### src/rtl/cpu_pkg.sv
// cpu_pkg
// Definitions shared by the CPU top, the instruction RAM and the boot-time
// program loader: the default instruction word and RAM address widths, the
// loader state encoding, and a helper that derives bytes-per-word.
// No ports (package).

package cpu_pkg;

   localparam int INSTR_W_DEF = 32;
   localparam int ADDR_W_DEF  = 8;

   // CHK is part of the shared encoding even when the checksum stage is
   // compiled out, so every build agrees on the state numbering.
   typedef enum logic [2:0] {
      IDLE  = 3'd0,
      HDR   = 3'd1,
      DATA  = 3'd2,
      WRITE = 3'd3,
      CHK   = 3'd4,
      DONE  = 3'd5,
      ERR   = 3'd6
   } loaderState_t;

   function automatic int bytesPerWord(input int instrW);
      return instrW / 8;
   endfunction

endpackage

### src/rtl/program_loader_word_assembler.sv
// word_assembler
// Shifts incoming bytes MSB-first into an instruction word and flags the
// byte that completes the word.
// Ports:
//   i_clk       system clock, rising edge
//   i_pc_reset  synchronous active-high reset
//   i_clear     synchronous clear of word and byte counter (new load/header)
//   i_shift     accept i_byte this cycle
//   i_byte      incoming byte
//   o_word      assembled word (holds after completion until the next shift)
//   o_wordValid high in the cycle the BPW-th byte of a word is being accepted

module word_assembler
   import cpu_pkg::*;
#(
   parameter int INSTR_W = INSTR_W_DEF
) (
   input  logic               i_clk,
   input  logic               i_pc_reset,
   input  logic               i_clear,
   input  logic               i_shift,
   input  logic [7:0]         i_byte,
   output logic [INSTR_W-1:0] o_word,
   output logic               o_wordValid
);

   localparam int BPW   = bytesPerWord(INSTR_W);
   localparam int CNT_W = (BPW > 1) ? $clog2(BPW) : 1;

   logic [CNT_W-1:0]   r_byteCount;
   logic [INSTR_W-1:0] r_word;

   // The completing byte is recognised combinationally so the FSM can move
   // to WRITE on the same edge that stores it.
   always_comb begin
      o_wordValid = i_shift && (r_byteCount == CNT_W'(BPW - 1));
   end

   // Shift left by a byte so the first byte received ends up most significant;
   // the counter rolls back to zero once a word is complete.
   always_ff @(posedge i_clk) begin
      if (i_pc_reset || i_clear) begin
         r_word      <= '0;
         r_byteCount <= '0;
      end else if (i_shift) begin
         r_word <= (r_word << 8) | INSTR_W'(i_byte);
         if (o_wordValid) begin
            r_byteCount <= '0;
         end else begin
            r_byteCount <= r_byteCount + 1'b1;
         end
      end
   end

   assign o_word = r_word;

endmodule

### src/rtl/program_loader.sv
// program_loader
// Boot-time loader in front of the CPU top. Receives a byte stream
// (header N, then N words MSB-first, then optionally a checksum byte),
// writes the words to instruction RAM from address 0 and releases the CPU
// (o_cpu_run) once the image is complete.
// Optional feature: define CHECKSUM_EN to require a trailing XOR checksum
// byte covering every accepted byte including the header.
// Ports:
//   i_clk        system clock, rising edge
//   i_pc_reset   synchronous active-high reset
//   i_start      single-cycle pulse starting a load (ignored while busy)
//   i_in_valid   input byte valid
//   i_in_data    input byte
//   o_in_ready   a byte can be accepted this cycle
//   o_mem_we     instruction RAM write strobe, one cycle per word
//   o_mem_addr   instruction RAM write address
//   o_mem_wdata  instruction word to write
//   o_cpu_run    CPU released to execute
//   o_busy       load in progress
//   o_done       sticky, load completed
//   o_error      sticky, load aborted on a format error

module program_loader
   import cpu_pkg::*;
#(
   parameter int INSTR_W = INSTR_W_DEF,
   parameter int ADDR_W  = ADDR_W_DEF
) (
   input  logic               i_clk,
   input  logic               i_pc_reset,
   input  logic               i_start,
   input  logic               i_in_valid,
   input  logic [7:0]         i_in_data,
   output logic               o_in_ready,
   output logic               o_mem_we,
   output logic [ADDR_W-1:0]  o_mem_addr,
   output logic [INSTR_W-1:0] o_mem_wdata,
   output logic               o_cpu_run,
   output logic               o_busy,
   output logic               o_done,
   output logic               o_error
);

   localparam logic [31:0] DEPTH = 32'd1 << ADDR_W;

   loaderState_t       r_state;
   loaderState_t       w_nextState;
   logic [7:0]         r_wordCount;
   logic [ADDR_W-1:0]  r_addr;
   logic               w_transfer;
   logic               w_startAccepted;
   logic               w_badCount;
   logic               w_lastWord;
   logic               w_shift;
   logic               w_clearAsm;
   logic               w_wordValid;
   logic [INSTR_W-1:0] w_word;
`ifdef CHECKSUM_EN
   logic [7:0]         r_xor;
`endif

   // Handshake qualifiers and header sanity. The depth test is done in 32
   // bits so a count equal to the full RAM depth is still legal.
   always_comb begin
      w_transfer      = i_in_valid && o_in_ready;
      w_startAccepted = i_start && ((r_state == IDLE) || (r_state == DONE) || (r_state == ERR));
      w_badCount      = (i_in_data == 8'd0) || ({24'd0, i_in_data} > DEPTH);
      w_lastWord      = (32'(r_addr) + 32'd1) == {24'd0, r_wordCount};
      w_shift         = (r_state == DATA) && w_transfer;
      w_clearAsm      = w_startAccepted || ((r_state == HDR) && w_transfer);
   end

   word_assembler #(
      .INSTR_W (INSTR_W)
   ) u_wordAssembler (
      .i_clk       (i_clk),
      .i_pc_reset  (i_pc_reset),
      .i_clear     (w_clearAsm),
      .i_shift     (w_shift),
      .i_byte      (i_in_data),
      .o_word      (w_word),
      .o_wordValid (w_wordValid)
   );

   // State register.
   always_ff @(posedge i_clk) begin
      if (i_pc_reset) begin
         r_state <= IDLE;
      end else begin
         r_state <= w_nextState;
      end
   end

   // Next-state and Moore outputs. done/error/cpu_run are sticky simply by
   // staying in DONE/ERR; leaving either (reset or start) drops them.
   always_comb begin
      w_nextState = r_state;
      o_in_ready  = 1'b0;
      o_mem_we    = 1'b0;
      o_busy      = 1'b0;
      o_done      = 1'b0;
      o_error     = 1'b0;
      o_cpu_run   = 1'b0;
      case (r_state)
         IDLE: begin
            if (i_start) w_nextState = HDR;
         end
         HDR: begin
            o_in_ready = 1'b1;
            o_busy     = 1'b1;
            if (w_transfer) w_nextState = w_badCount ? ERR : DATA;
         end
         DATA: begin
            o_in_ready = 1'b1;
            o_busy     = 1'b1;
            if (w_wordValid) w_nextState = WRITE;
         end
         WRITE: begin
            o_mem_we = 1'b1;
            o_busy   = 1'b1;
            if (w_lastWord) begin
`ifdef CHECKSUM_EN
               w_nextState = CHK;
`else
               w_nextState = DONE;
`endif
            end else begin
               w_nextState = DATA;
            end
         end
`ifdef CHECKSUM_EN
         CHK: begin
            o_in_ready = 1'b1;
            o_busy     = 1'b1;
            if (w_transfer) w_nextState = (i_in_data == r_xor) ? DONE : ERR;
         end
`endif
         DONE: begin
            o_done    = 1'b1;
            o_cpu_run = 1'b1;
            if (i_start) w_nextState = HDR;
         end
         ERR: begin
            o_error = 1'b1;
            if (i_start) w_nextState = HDR;
         end
         default: w_nextState = IDLE;
      endcase
   end

   // Word count and write address. A new load restarts at address 0; the
   // address advances after every write, so it points at the next free slot.
   always_ff @(posedge i_clk) begin
      if (i_pc_reset) begin
         r_wordCount <= '0;
         r_addr      <= '0;
      end else begin
         if (w_startAccepted) begin
            r_addr <= '0;
         end else if (r_state == WRITE) begin
            r_addr <= r_addr + 1'b1;
         end
         if ((r_state == HDR) && w_transfer) begin
            r_wordCount <= i_in_data;
         end
      end
   end

`ifdef CHECKSUM_EN
   // Running XOR over every accepted byte from the header onwards; in CHK it
   // is compared before the checksum byte itself is folded in.
   always_ff @(posedge i_clk) begin
      if (i_pc_reset || w_startAccepted) begin
         r_xor <= '0;
      end else if (w_transfer) begin
         r_xor <= r_xor ^ i_in_data;
      end
   end
`endif

   assign o_mem_addr  = r_addr;
   assign o_mem_wdata = w_word;

endmodule
### config.mk
export PLATFORM = asap7
export DESIGN_NAME = program_loader
export DESIGN_NICKNAME = d
export VERILOG_FILES = /design/src/rtl/cpu_pkg.sv /design/src/rtl/program_loader_word_assembler.sv /design/src/rtl/program_loader.sv
export SDC_FILE = /design/constraint.sdc
export NUM_CORES = 1
export LEC_CHECK = 0
export BUFFER_PORTS_ARGS = -buffer_cell BUFx4_ASAP7_75t_R
export CORE_UTILIZATION = 50
export CORNER = TC
export DETAILED_ROUTE_END_ITERATION = 10
export PLACE_DENSITY = 0.77
export SETUP_SLACK_MARGIN = 30.0
export SLEW_MARGIN = 20
export SYNTH_ARGS = -nofsm -noshare
export SYNTH_HDL_FRONTEND = slang
export SYNTH_HIERARCHICAL = 1
export SYNTH_MINIMUM_KEEP_SIZE = 0
export SYNTH_SLANG_ARGS = --single-unit
export TNS_END_PERCENT = 100
### constraint.sdc
# times in ps, capacitances in fF
create_clock -name i_clk -period 710 [get_ports i_clk]
set_input_delay 35.5 -clock i_clk [delete_from_list [all_inputs] [get_ports i_clk]]
set_output_delay 35.5 -clock i_clk [all_outputs]
set_load 2 [all_outputs]
# --- Word level (Yosys, flattened, before mapping) ---
# Cells that the tools add are included.
classes:
  add_sub_neg: 3
  eq_ne: 10
  muxes: 12
  bitwise: 1
  reduce_logical: 16
op_table:
  columns: ["cell", "n"]
  rows:
  - ["32-bit by 8-bit bitwise OR with 32-bit output", 1]
  - ["3-bit two-way mux", 5]
  - ["3-bit one-hot mux with 4 select lines", 1]
  - ["8-bit by 1-bit adder with 9-bit output, second input constant", 1]
  - ["9-bit by 8-bit equality test with 1-bit output", 1]
  - ["8-bit by 1-bit adder with 8-bit output, second input constant", 1]
  - ["8-bit logical NOT", 1]
  - ["3-bit by 2-bit equality test with 1-bit output, second input constant", 2]
  - ["3-bit equality test, second input constant", 2]
  - ["3-bit OR reduction", 2]
  - ["1-bit logical AND", 5]
  - ["1-bit two-way mux", 5]
  - ["1-bit logical OR", 4]
  - ["2-bit by 1-bit inequality test with 1-bit output, second input constant", 2]
  - ["2-bit OR reduction", 2]
  - ["3-bit by 1-bit equality test with 1-bit output, second input constant", 1]
  - ["3-bit logical NOT", 1]
  - ["3-bit AND reduction", 1]
  - ["2-bit by 1-bit adder with 2-bit output, second input constant", 1]
  - ["2-bit equality test, second input constant", 1]
  - ["2-bit two-way mux", 1]
  - ["2-bit inequality test, second input constant", 1]
totals:
  register_bits: 53
  in_bits: 12
  out_inout_bits: 46

# --- Longest topological paths before layout ---
# Gate-level depths: netlist of run 1.
depth:
  ltp_word: 8
  depth_mapped: 14
  mapped_depth_nobuf: 12

# --- Modules after synthesis ---
# Netlist of run 1, hierarchy kept.
by_module_without_submodules:
  columns: ["mod", "instances", "cells_each", "area_per_inst_um2", "seq_area_each_um2"]
  rows:
  - ["word_assembler", 1, 150, 20.164, 9.914]
  - ["program_loader", 1, 151, 18.633, 5.540]

# --- Least setup slack after synthesis of run 1 ---
# No wires, ideal clock.
synth_timing:
  kind: "register to register"
  startpoint: "register r_state[1]"
  endpoint: "register r_state[2]"
  arrival_ps: 340.9
  slack_ps: 349.0
  path_stages_with_launch: 14
  n_path_buf: 2
  synth_period_minus_slack_ps: 361.0
  path_cell_list: "DFFHQNx1 -> BUFx2 -> INVx1 -> AND2x2 -> AND3x1 -> BUFx12f -> INVx11 -> OR3x1 -> INVx1 -> INVx1 -> AO211x2 -> AO32x1 -> OA21x2 -> NAND2x2"
synth_via:
  elab_chain_len: 8
  elab_cells_between_ends: 17
synth_rtl:
  columns: ["item", "line", "text"]
  rows:
  - ["start, declared", "program_loader.sv:46", "loaderState_t r_state;"]
  - ["start signal, assigned", "program_loader.sv:90", "r_state <= w_nextState;"]
  - ["3-bit by 2-bit equality test with 1-bit output or 3-bit by 1-bit equality test with 1-bit output (tied branches)", "program_loader.sv:69, program_loader.sv:104", null]
  - ["2-bit OR reduction (no line)", null, null]
  - ["1-bit two-way mux", "program_loader.sv:104", "case (r_state)"]
  - ["1-bit logical AND", "program_loader.sv:65", "w_transfer = i_in_valid && o_in_ready;"]
  - ["1-bit logical AND *", "program_loader.sv:69", "w_shift = (r_state == DATA) && w_transfer;"]
  - ["net w_shift", "program_loader.sv:54", "logic w_shift;"]
  - ["1-bit logical AND *", "program_loader_word_assembler.sv:36", "o_wordValid = i_shift && (r_byteCount == CNT_W'(BPW - 1));"]
  - ["net w_wordValid", "program_loader.sv:56", "logic w_wordValid;"]
  - ["2-bit by 1-bit inequality test with 1-bit output (no line) *", null, null]
  - ["3-bit AND reduction (no line) *", null, null]
# Mark *: on every way through the listed nets, which the timed path passes. The rest lies on a longest branch.
# A chain may end at the register's enable or synchronous reset.

# --- Worst setup path after layout of run 1 ---
layout_timing:
  startpoint: "register r_state[2]"
  endpoint: "register u_wordAssembler.r_byteCount[0]"
layout_via:
  elab_chain_len: 7
  elab_cells_between_ends: 17
layout_rtl:
  columns: ["item", "line", "text"]
  rows:
  - ["3-bit by 2-bit equality test with 1-bit output or 3-bit by 1-bit equality test with 1-bit output (tied branches)", "program_loader.sv:104, program_loader.sv:70", null]
  - ["2-bit OR reduction (no line)", null, null]
  - ["1-bit two-way mux", "program_loader.sv:104", null]
  - ["1-bit logical AND", "program_loader.sv:65", null]
  - ["1-bit logical AND", "program_loader.sv:70", "w_clearAsm = w_startAccepted || ((r_state == HDR) && w_transfer);"]
  - ["1-bit logical OR *", "program_loader.sv:70", null]
  - ["net w_clearAsm", "program_loader.sv:55", "logic w_clearAsm;"]
  - ["1-bit logical OR *", "program_loader_word_assembler.sv:42", "if (i_pc_reset || i_clear) begin"]
  - ["end signal, assigned", "program_loader_word_assembler.sv:50", "r_byteCount <= r_byteCount + 1'b1;"]
  - ["end, declared", "program_loader_word_assembler.sv:30", "logic [CNT_W-1:0] r_byteCount;"]
# Marked as above.

==> reports/qor.txt, run 1 <==
status -> finished, final reports clean
r2r endpoint -> u_wordAssembler/r_byteCount[0]$_SDFFE_PP0P_
DRT iter0 DRCs -> 124
Final period util -> 59.4%
M4 Track Usage GR -> 2.50%
max-slew violations -> 0
count of input and output buffers -> 57
Via density -> 6.36
Clock Path Buffers -> 2
area of the die -> 117 um^2
Die Span X -> 10.8 um
PwrDens -> 3530 nW/um^2
reg2reg start -> r_state[2]$_SDFFE_PP0P_
Vias -> 2,622
dpl hpwl -> 510 um
synth top area cells -> DFFHQNx1 (40%), OA211x2 (13%), NAND2x1 (10%)
internal reg-to-reg setup slack -> 288 ps
CTS HTree Levels -> 2
Fin Setup TNS -> 0 ps
commonest non-fill, non-tap cells in the layout -> BUFx4 (57), DFFHQNx1 (53), INVx1 (51)
CTS resizes -> 0
worst hold stages -> 3
CTS buffer count -> 5
busiest layer in global routing -> M2
Syn Std Cell Area -> 38.8 um^2
Pleak -> 48.2 nW
Final Hold Fails -> 0
CP endpoint kind -> flip-flop
Clock Latency Late Sink -> 61 ps
Yosys warning total -> 33
max_slew headroom -> 46.3%
Mapped Cells -> 301
worst endpoint required time -> 759 ps
Mapped Nets -> 313
Crit. Startpoint -> r_state[2]$_SDFFE_PP0P_
Worst-Margin Slew -> 172 ps
sequential area share after synthesis -> 39.8%
post-synth top area cell -> DFFHQNx1
GRT overflow -> 0
largest net degree at the start of global routing -> 51
Netlist cell types -> 31
starting density of the core -> 51.3%
Syn Area/Cell -> 0.129 um^2
Ports -> 58
root buffer cell -> BUFx2
TritonCTS clock tree -> done
share of the synthesized area in the top cell type -> 39.8%
drt total wl -> 658 um
Fillers -> 386
CTS sink cnt -> 53
Tmin final -> 422 ps
CP arrival -> 471 ps
post-route ant nets -> 0
Ant. Diodes -> 0
row cnt -> 32
Hold WC Path Type -> primary input to flip-flop
layout cell share with drive strength beyond 1 -> 42.8%
CP Max Fanout -> 34
CP startpoint kind -> flip-flop
final design utilization -> 59.6%
M3 Use GR -> 14.1%
maximum vdd ir drop -> 1020 uV
nets@finish -> 359
Final Setup Violations -> 0
core area -> 75.6 um^2
clk slew on worst S/H paths -> 51 ps
Max-cap violations -> 0
DRC Markers -> 0
Syn-to-layout area delta -> 16.2%
Synth Register Bits -> 53
GRT Overall Usage -> 7.20%
RSZ-0062 raised after global routing -> false
GR Util M2 -> 15.7%
Die H -> 10.8 um
most common cell after layout, fill and taps aside -> BUFx4
CP endpoint -> u_wordAssembler/r_byteCount[0]$_SDFFE_PP0P_
critical path class -> flip-flop to flip-flop
cells on worst reg2reg path -> 7
DR WL/cell -> 1.60 um
Achievable Freq -> 2370 MHz
router iterations before antenna repair -> 4
first-pass GRT wire length -> 1070 um
number of setup buffers added after CTS -> 0
Layout Skew -> 6.59 ps
number of global-route vias before repair -> 2,414
placer's final routability congestion estimate -> 0.558
==> layer usage <==
metal  up-vias  part of all wire [%]  wire (um)
M5           0                   4.7         31
M6           0                     0          0
M3         120                    49        321
M4          39                   7.8         51
M7           -                     0          0
M1        1080                     -          -
M2        1383                    38        253
==> synth_stat cells <==
cell type / n
XOR2x2: 4
BUFx6f: 3
XNOR2x1: 1
BUFx3: 1
OR2x2: 4
AND2x2: 7
OR4x1: 5
INVx1: 51
AO32x1: 2
NAND2x2: 1
AOI21x1: 2
BUFx12f: 3
AO21x1: 11
OR3x1: 9
XNOR2x2: 10
OAI21x1: 3
AO211x2: 1
NAND2x1: 45
OA211x2: 42
NOR2x1: 4
OR3x2: 1
INVx11: 1
OR5x1: 2
AND4x1: 1
NAND3x1: 1
BUFx2: 13
AOI221x1: 1
OR4x2: 1
OA21x2: 10
DFFHQNx1: 53
AND3x1: 8
==> area by class of cell <==
cell class	count	area [um^2]	area share, %
Timing Repair Buffer	59	5.98	13.3
Clock inverter	2	0.219	0.485
Multi-Input combinational cell	176	18.7	41.4
Clock buffer	6	0.481	1.07
Tap cell	64	1.87	4.14
Sequential cell	53	15.5	34.3
Inverter	52	2.42	5.37
==> worst min path at each step <==
stage,slack [ps],startpoint,endpoint
after CTS,4,i_pc_reset,r_state[0]$_SDFFE_PP0P_
after detailed placement,63,i_pc_reset,r_state[0]$_SDFFE_PP0P_
final,6,i_pc_reset,r_state[0]$_SDFFE_PP0P_
after global routing,2,i_pc_reset,r_state[0]$_SDFFE_PP0P_
after floorplan,34,i_pc_reset,r_state[0]$_SDFFE_PP0P_
after global placement,63,i_pc_reset,r_state[0]$_SDFFE_PP0P_
==> registers in the layout, summed over array words and instances (netlist names) <==
register and flops:
o_mem_addr 8, r_state 3, r_wordCount 8, u_wordAssembler/o_word 32, u_wordAssembler/r_byteCount 2
==> report_power, final <==
part,internal [mW],switching (mW)
logic,0.0125,0.0112
clock network,0.0118,0.0303
registers,0.0910,0.00229
total,0.115,0.0439
==> stage by stage <==
stage          cells  setup WS, ps  cell area (um^2)  power, mW  hold WS [ps]
2_1_floorplan    301           349              38.8      0.116          33.6
3_3_place_gp     403           302              44.3      0.121          62.8
3_5_place_dp     403           297              44.3      0.121          63.0
4_1_cts          412           290              45.1      0.160          4.21
5_1_grt          412           270              45.1      0.164          2.36
6_report         412           288              45.1      0.159          5.97
==> worst max-delay path, cell delays in order, from the launching register on <==
cell and delay, ps:
DFFHQNx1 112, INVx1 57, AND3x1 35, AO21x1 27
AO32x1 33, NOR2x1 79, OA21x2 43, OA21x2 21
==> timing repair <==
| item | CTS | global route |
|---|---|---|
| endpoints found under the setup margin | 0 | 0 |
| hold buffers | 1 | 0 |
| endpoints found under the hold margin | 2 | 0 |
==> logic make-up after synthesis <==
family | count (synthesis) | synth area share, %
simple gates | 89 | 20.9
compound gates | 72 | 21.0
buf+inv | 72 | 12.1
flops | 53 | 39.8
xor+xnor | 15 | 6.24
Note: power is estimated with default switching activity, not from simulation.
==> run 2, diff against run 1 <==
--- a/config.mk
+++ b/config.mk
@@ -5,6 +5,7 @@
 export SDC_FILE = /design/constraint.sdc
 export NUM_CORES = 1
 export LEC_CHECK = 0
+export ABC_AREA = 1
 export BUFFER_PORTS_ARGS = -buffer_cell BUFx4_ASAP7_75t_R
 export CORE_UTILIZATION = 50
 export CORNER = TC
==> constraint.sdc (replaced) <==
# times in ps, capacitances in fF
create_clock -name i_clk -period 440 [get_ports i_clk]
set_input_delay 22 -clock i_clk [delete_from_list [all_inputs] [get_ports i_clk]]
set_output_delay 22 -clock i_clk [all_outputs]
set_load 2 [all_outputs]
==> run 2 against run 1 <==
Combinational power rose to 8.9 times the previous value. Worst setup slack got worse by 200 ps. Maximum frequency rose by 21%.
==> reports/qor.txt, run 2 <==
status -> finished, final reports clean
Die Span X -> 11.3 um
Clock Latency Late Sink -> 61 ps
share of flip-flops with an asynchronous set or reset -> 0%
Syn-to-layout area delta -> 17.4%
CTS sink cnt -> 53
Achievable Freq -> 2880 MHz
Syn Area/Cell -> 0.123 um^2
final design utilization -> 59.7%
Largest register FFs -> 32
count of input and output buffers -> 57
Yosys warning total -> 33
Syn Std Cell Area -> 43.1 um^2
PwrDens -> 9360 nW/um^2
row cnt -> 34
CTS HTree Levels -> 2
critical path class -> flip-flop to flip-flop
Final period util -> 79.0%
DRC Markers -> 0
router iterations before antenna repair -> 5
CTS buffer count -> 5
cells on worst reg2reg path -> 7
CP arrival -> 396 ps
number of global-route vias before repair -> 2,822
Ant. Diodes -> 0
Final Hold Fails -> 0
Mapped Nets -> 364
Fin Setup TNS -> 0 ps
Netlist cell types -> 30
Fillers -> 486
Hold WC Path Type -> primary input to flip-flop
CP startpoint kind -> flip-flop
placed instance count -> 465
dpl hpwl -> 555 um
nets@finish -> 428
placer's final routability congestion estimate -> 0.515
Worst-Margin Slew -> 149 ps
reg2reg start -> r_state[1]$_SDFFE_PP0P_
Max-cap violations -> 0
DR WL/cell -> 1.51 um
Sw Share -> 38.0%
maximum vdd ir drop -> 2960 uV
layout cell share with drive strength beyond 1 -> 41.0%
Power, Total -> 0.474 mW
M3 WL post-DR -> 351 um
CTS resizes -> 0
RSZ-0062 raised after global routing -> false
root buffer cell -> BUFx2
NetSw -> 0.180 mW
Mapped Cells -> 352
CP endpoint kind -> flip-flop
Sequential Power Share -> 41.9%
CP Max Fanout -> 41
Ports -> 58
Post-Layout Cell Count -> 485
Final Setup Violations -> 0
area of the die -> 127 um^2
worst slack at placement -> 103 ps
Worst Slack Setup Final -> 92.5 ps
Clock Path Buffers -> 2
worst hold stages -> 3
max_slew headroom -> 53.6%
Vias -> 2,911
internal reg-to-reg setup slack -> 92 ps
drt total wl -> 732 um
most common cell after layout, fill and taps aside -> INVx1
commonest non-fill, non-tap cells in the layout -> INVx1 (60), NAND2x1 (57), BUFx4 (57)
Internal Power -> 0.294 mW
core area -> 84.8 um^2
sequential area share after synthesis -> 35.8%
starting density of the core -> 50.9%
share of the synthesized area in the top cell type -> 35.8%
Synth top cells by count -> INVx1 (60), NAND2x1 (57), DFFHQNx1 (53)
post-route ant nets -> 0
r2r endpoint -> u_wordAssembler/o_word[18]$_SDFFE_PP0P_
Via density -> 6.00
Layout Skew -> 6.43 ps
DRT iter0 DRCs -> 75
length of routed M4 wiring -> 60 um
Pleak -> 52.2 nW
largest net degree at the start of global routing -> 42
GRT overflow -> 0
count leader, synth -> INVx1
M2 WL -> 295 um
TritonCTS clock tree -> done
Clk pwr share -> 13.5%
synth top area cells -> DFFHQNx1 (36%), NAND2x1 (12%), INVx1 (6.1%)
end of the worst hold path -> r_wordCount[4]$_SDFFE_PP0P_
post-synth top area cell -> DFFHQNx1
worst endpoint required time -> 489 ps
dpl cell area -> 49.1 um^2
Die H -> 11.3 um
Comb power frac -> 44.6%
max-slew violations -> 0
first-pass GRT wire length -> 1210 um
post-layout instance area -> 50.6 um^2
Synth Register Bits -> 53
Tmin final -> 348 ps
min-delay src -> i_in_data[4]
Post-synth top flop -> DFFHQNx1
worst hold margin -> 2.84 ps
GRT Overall Usage -> 7.21%
clk slew on worst S/H paths -> 51 ps
-- run 2: changes by cell type after synthesis, sizes merged, moves of 9 or more --
cell   before  now
INV        52   64
OA211      42    4
XNOR2      11    1
NOR2        4   27
AND2        7   22
OAI21       3   12
NAND2      46   61
OA21       10   24
AND3        8   32
-- run 2: critical path, stage by stage, from the launching register on --
cell and delay [ps]:
DFFHQNx1 66, INVx1 32, AND3x1 35, AND2x2 24, BUFx3 71, INVx8 45
NAND2x1 22, AND3x2 30
-- run 2: final cells by class --
type,instances,area (um^2),area share (%)
multi-input cells,221,22.8,44.9
flip-flops and latches,53,15.5,30.5
repair buffers,71,6.87,13.6
inverters,64,2.95,5.82
well taps,68,1.98,3.92
clock buffers,5,0.365,0.720
clock inverters,3,0.262,0.518
-- run 2: cell families after synthesis --
family,share of synthesized area [%]
buffers and inverters,11.4
AOI/OAI and AO/OA,13.9
DFF,35.8
and+or+nand+nor,36.2
xor gates and xnor gates,2.67
-- run 2: metal layers --
| layer | global-route usage (%) | vias to the layer above | part of all wire (%) |
|---|---|---|---|
| M1 | - | 1213 | - |
| M2 | 16.3 | 1531 | 40 |
| M4 | 2.49 | 29 | 8.2 |
| M6 | 0 | 0 | 0 |
| M5 | 2.01 | 0 | 3.3 |
| M7 | 0 | - | 0 |
| M3 | 14.3 | 138 | 48 |
-- run 2: worst max path at each step --
stage | start | end | slack [ps]
after global placement | r_state[1]$_SDFFE_PP0P_ | u_wordAssembler/o_word[28]$_SDFFE_PP0P_ | 107
after global routing | r_state[1]$_SDFFE_PP0P_ | u_wordAssembler/o_word[18]$_SDFFE_PP0P_ | 82
after detailed placement | r_state[1]$_SDFFE_PP0P_ | u_wordAssembler/o_word[29]$_SDFFE_PP0P_ | 103
after floorplan | r_state[1]$_SDFFE_PP0P_ | r_state[0]$_SDFFE_PP0P_ | 154
final | r_state[1]$_SDFFE_PP0P_ | u_wordAssembler/o_word[18]$_SDFFE_PP0P_ | 92
after CTS | r_state[1]$_SDFFE_PP0P_ | u_wordAssembler/o_word[29]$_SDFFE_PP0P_ | 97
-- run 2: repair_timing --
item                                   CTS  global route
hold buffers                             8             4
endpoints found under the hold margin    8             4
setup buffers                            0             0
-- run 2: power groups by stage --
stage | combinational (mW) | clock, mW | sequential [mW]
floorplan | 0.180 | 0 | 0.203
global placement | 0.208 | 0 | 0.206
detailed placement | 0.210 | 0 | 0.206
CTS | 0.212 | 0.0650 | 0.199
global route | 0.221 | 0.0687 | 0.200
finish | 0.211 | 0.0642 | 0.199
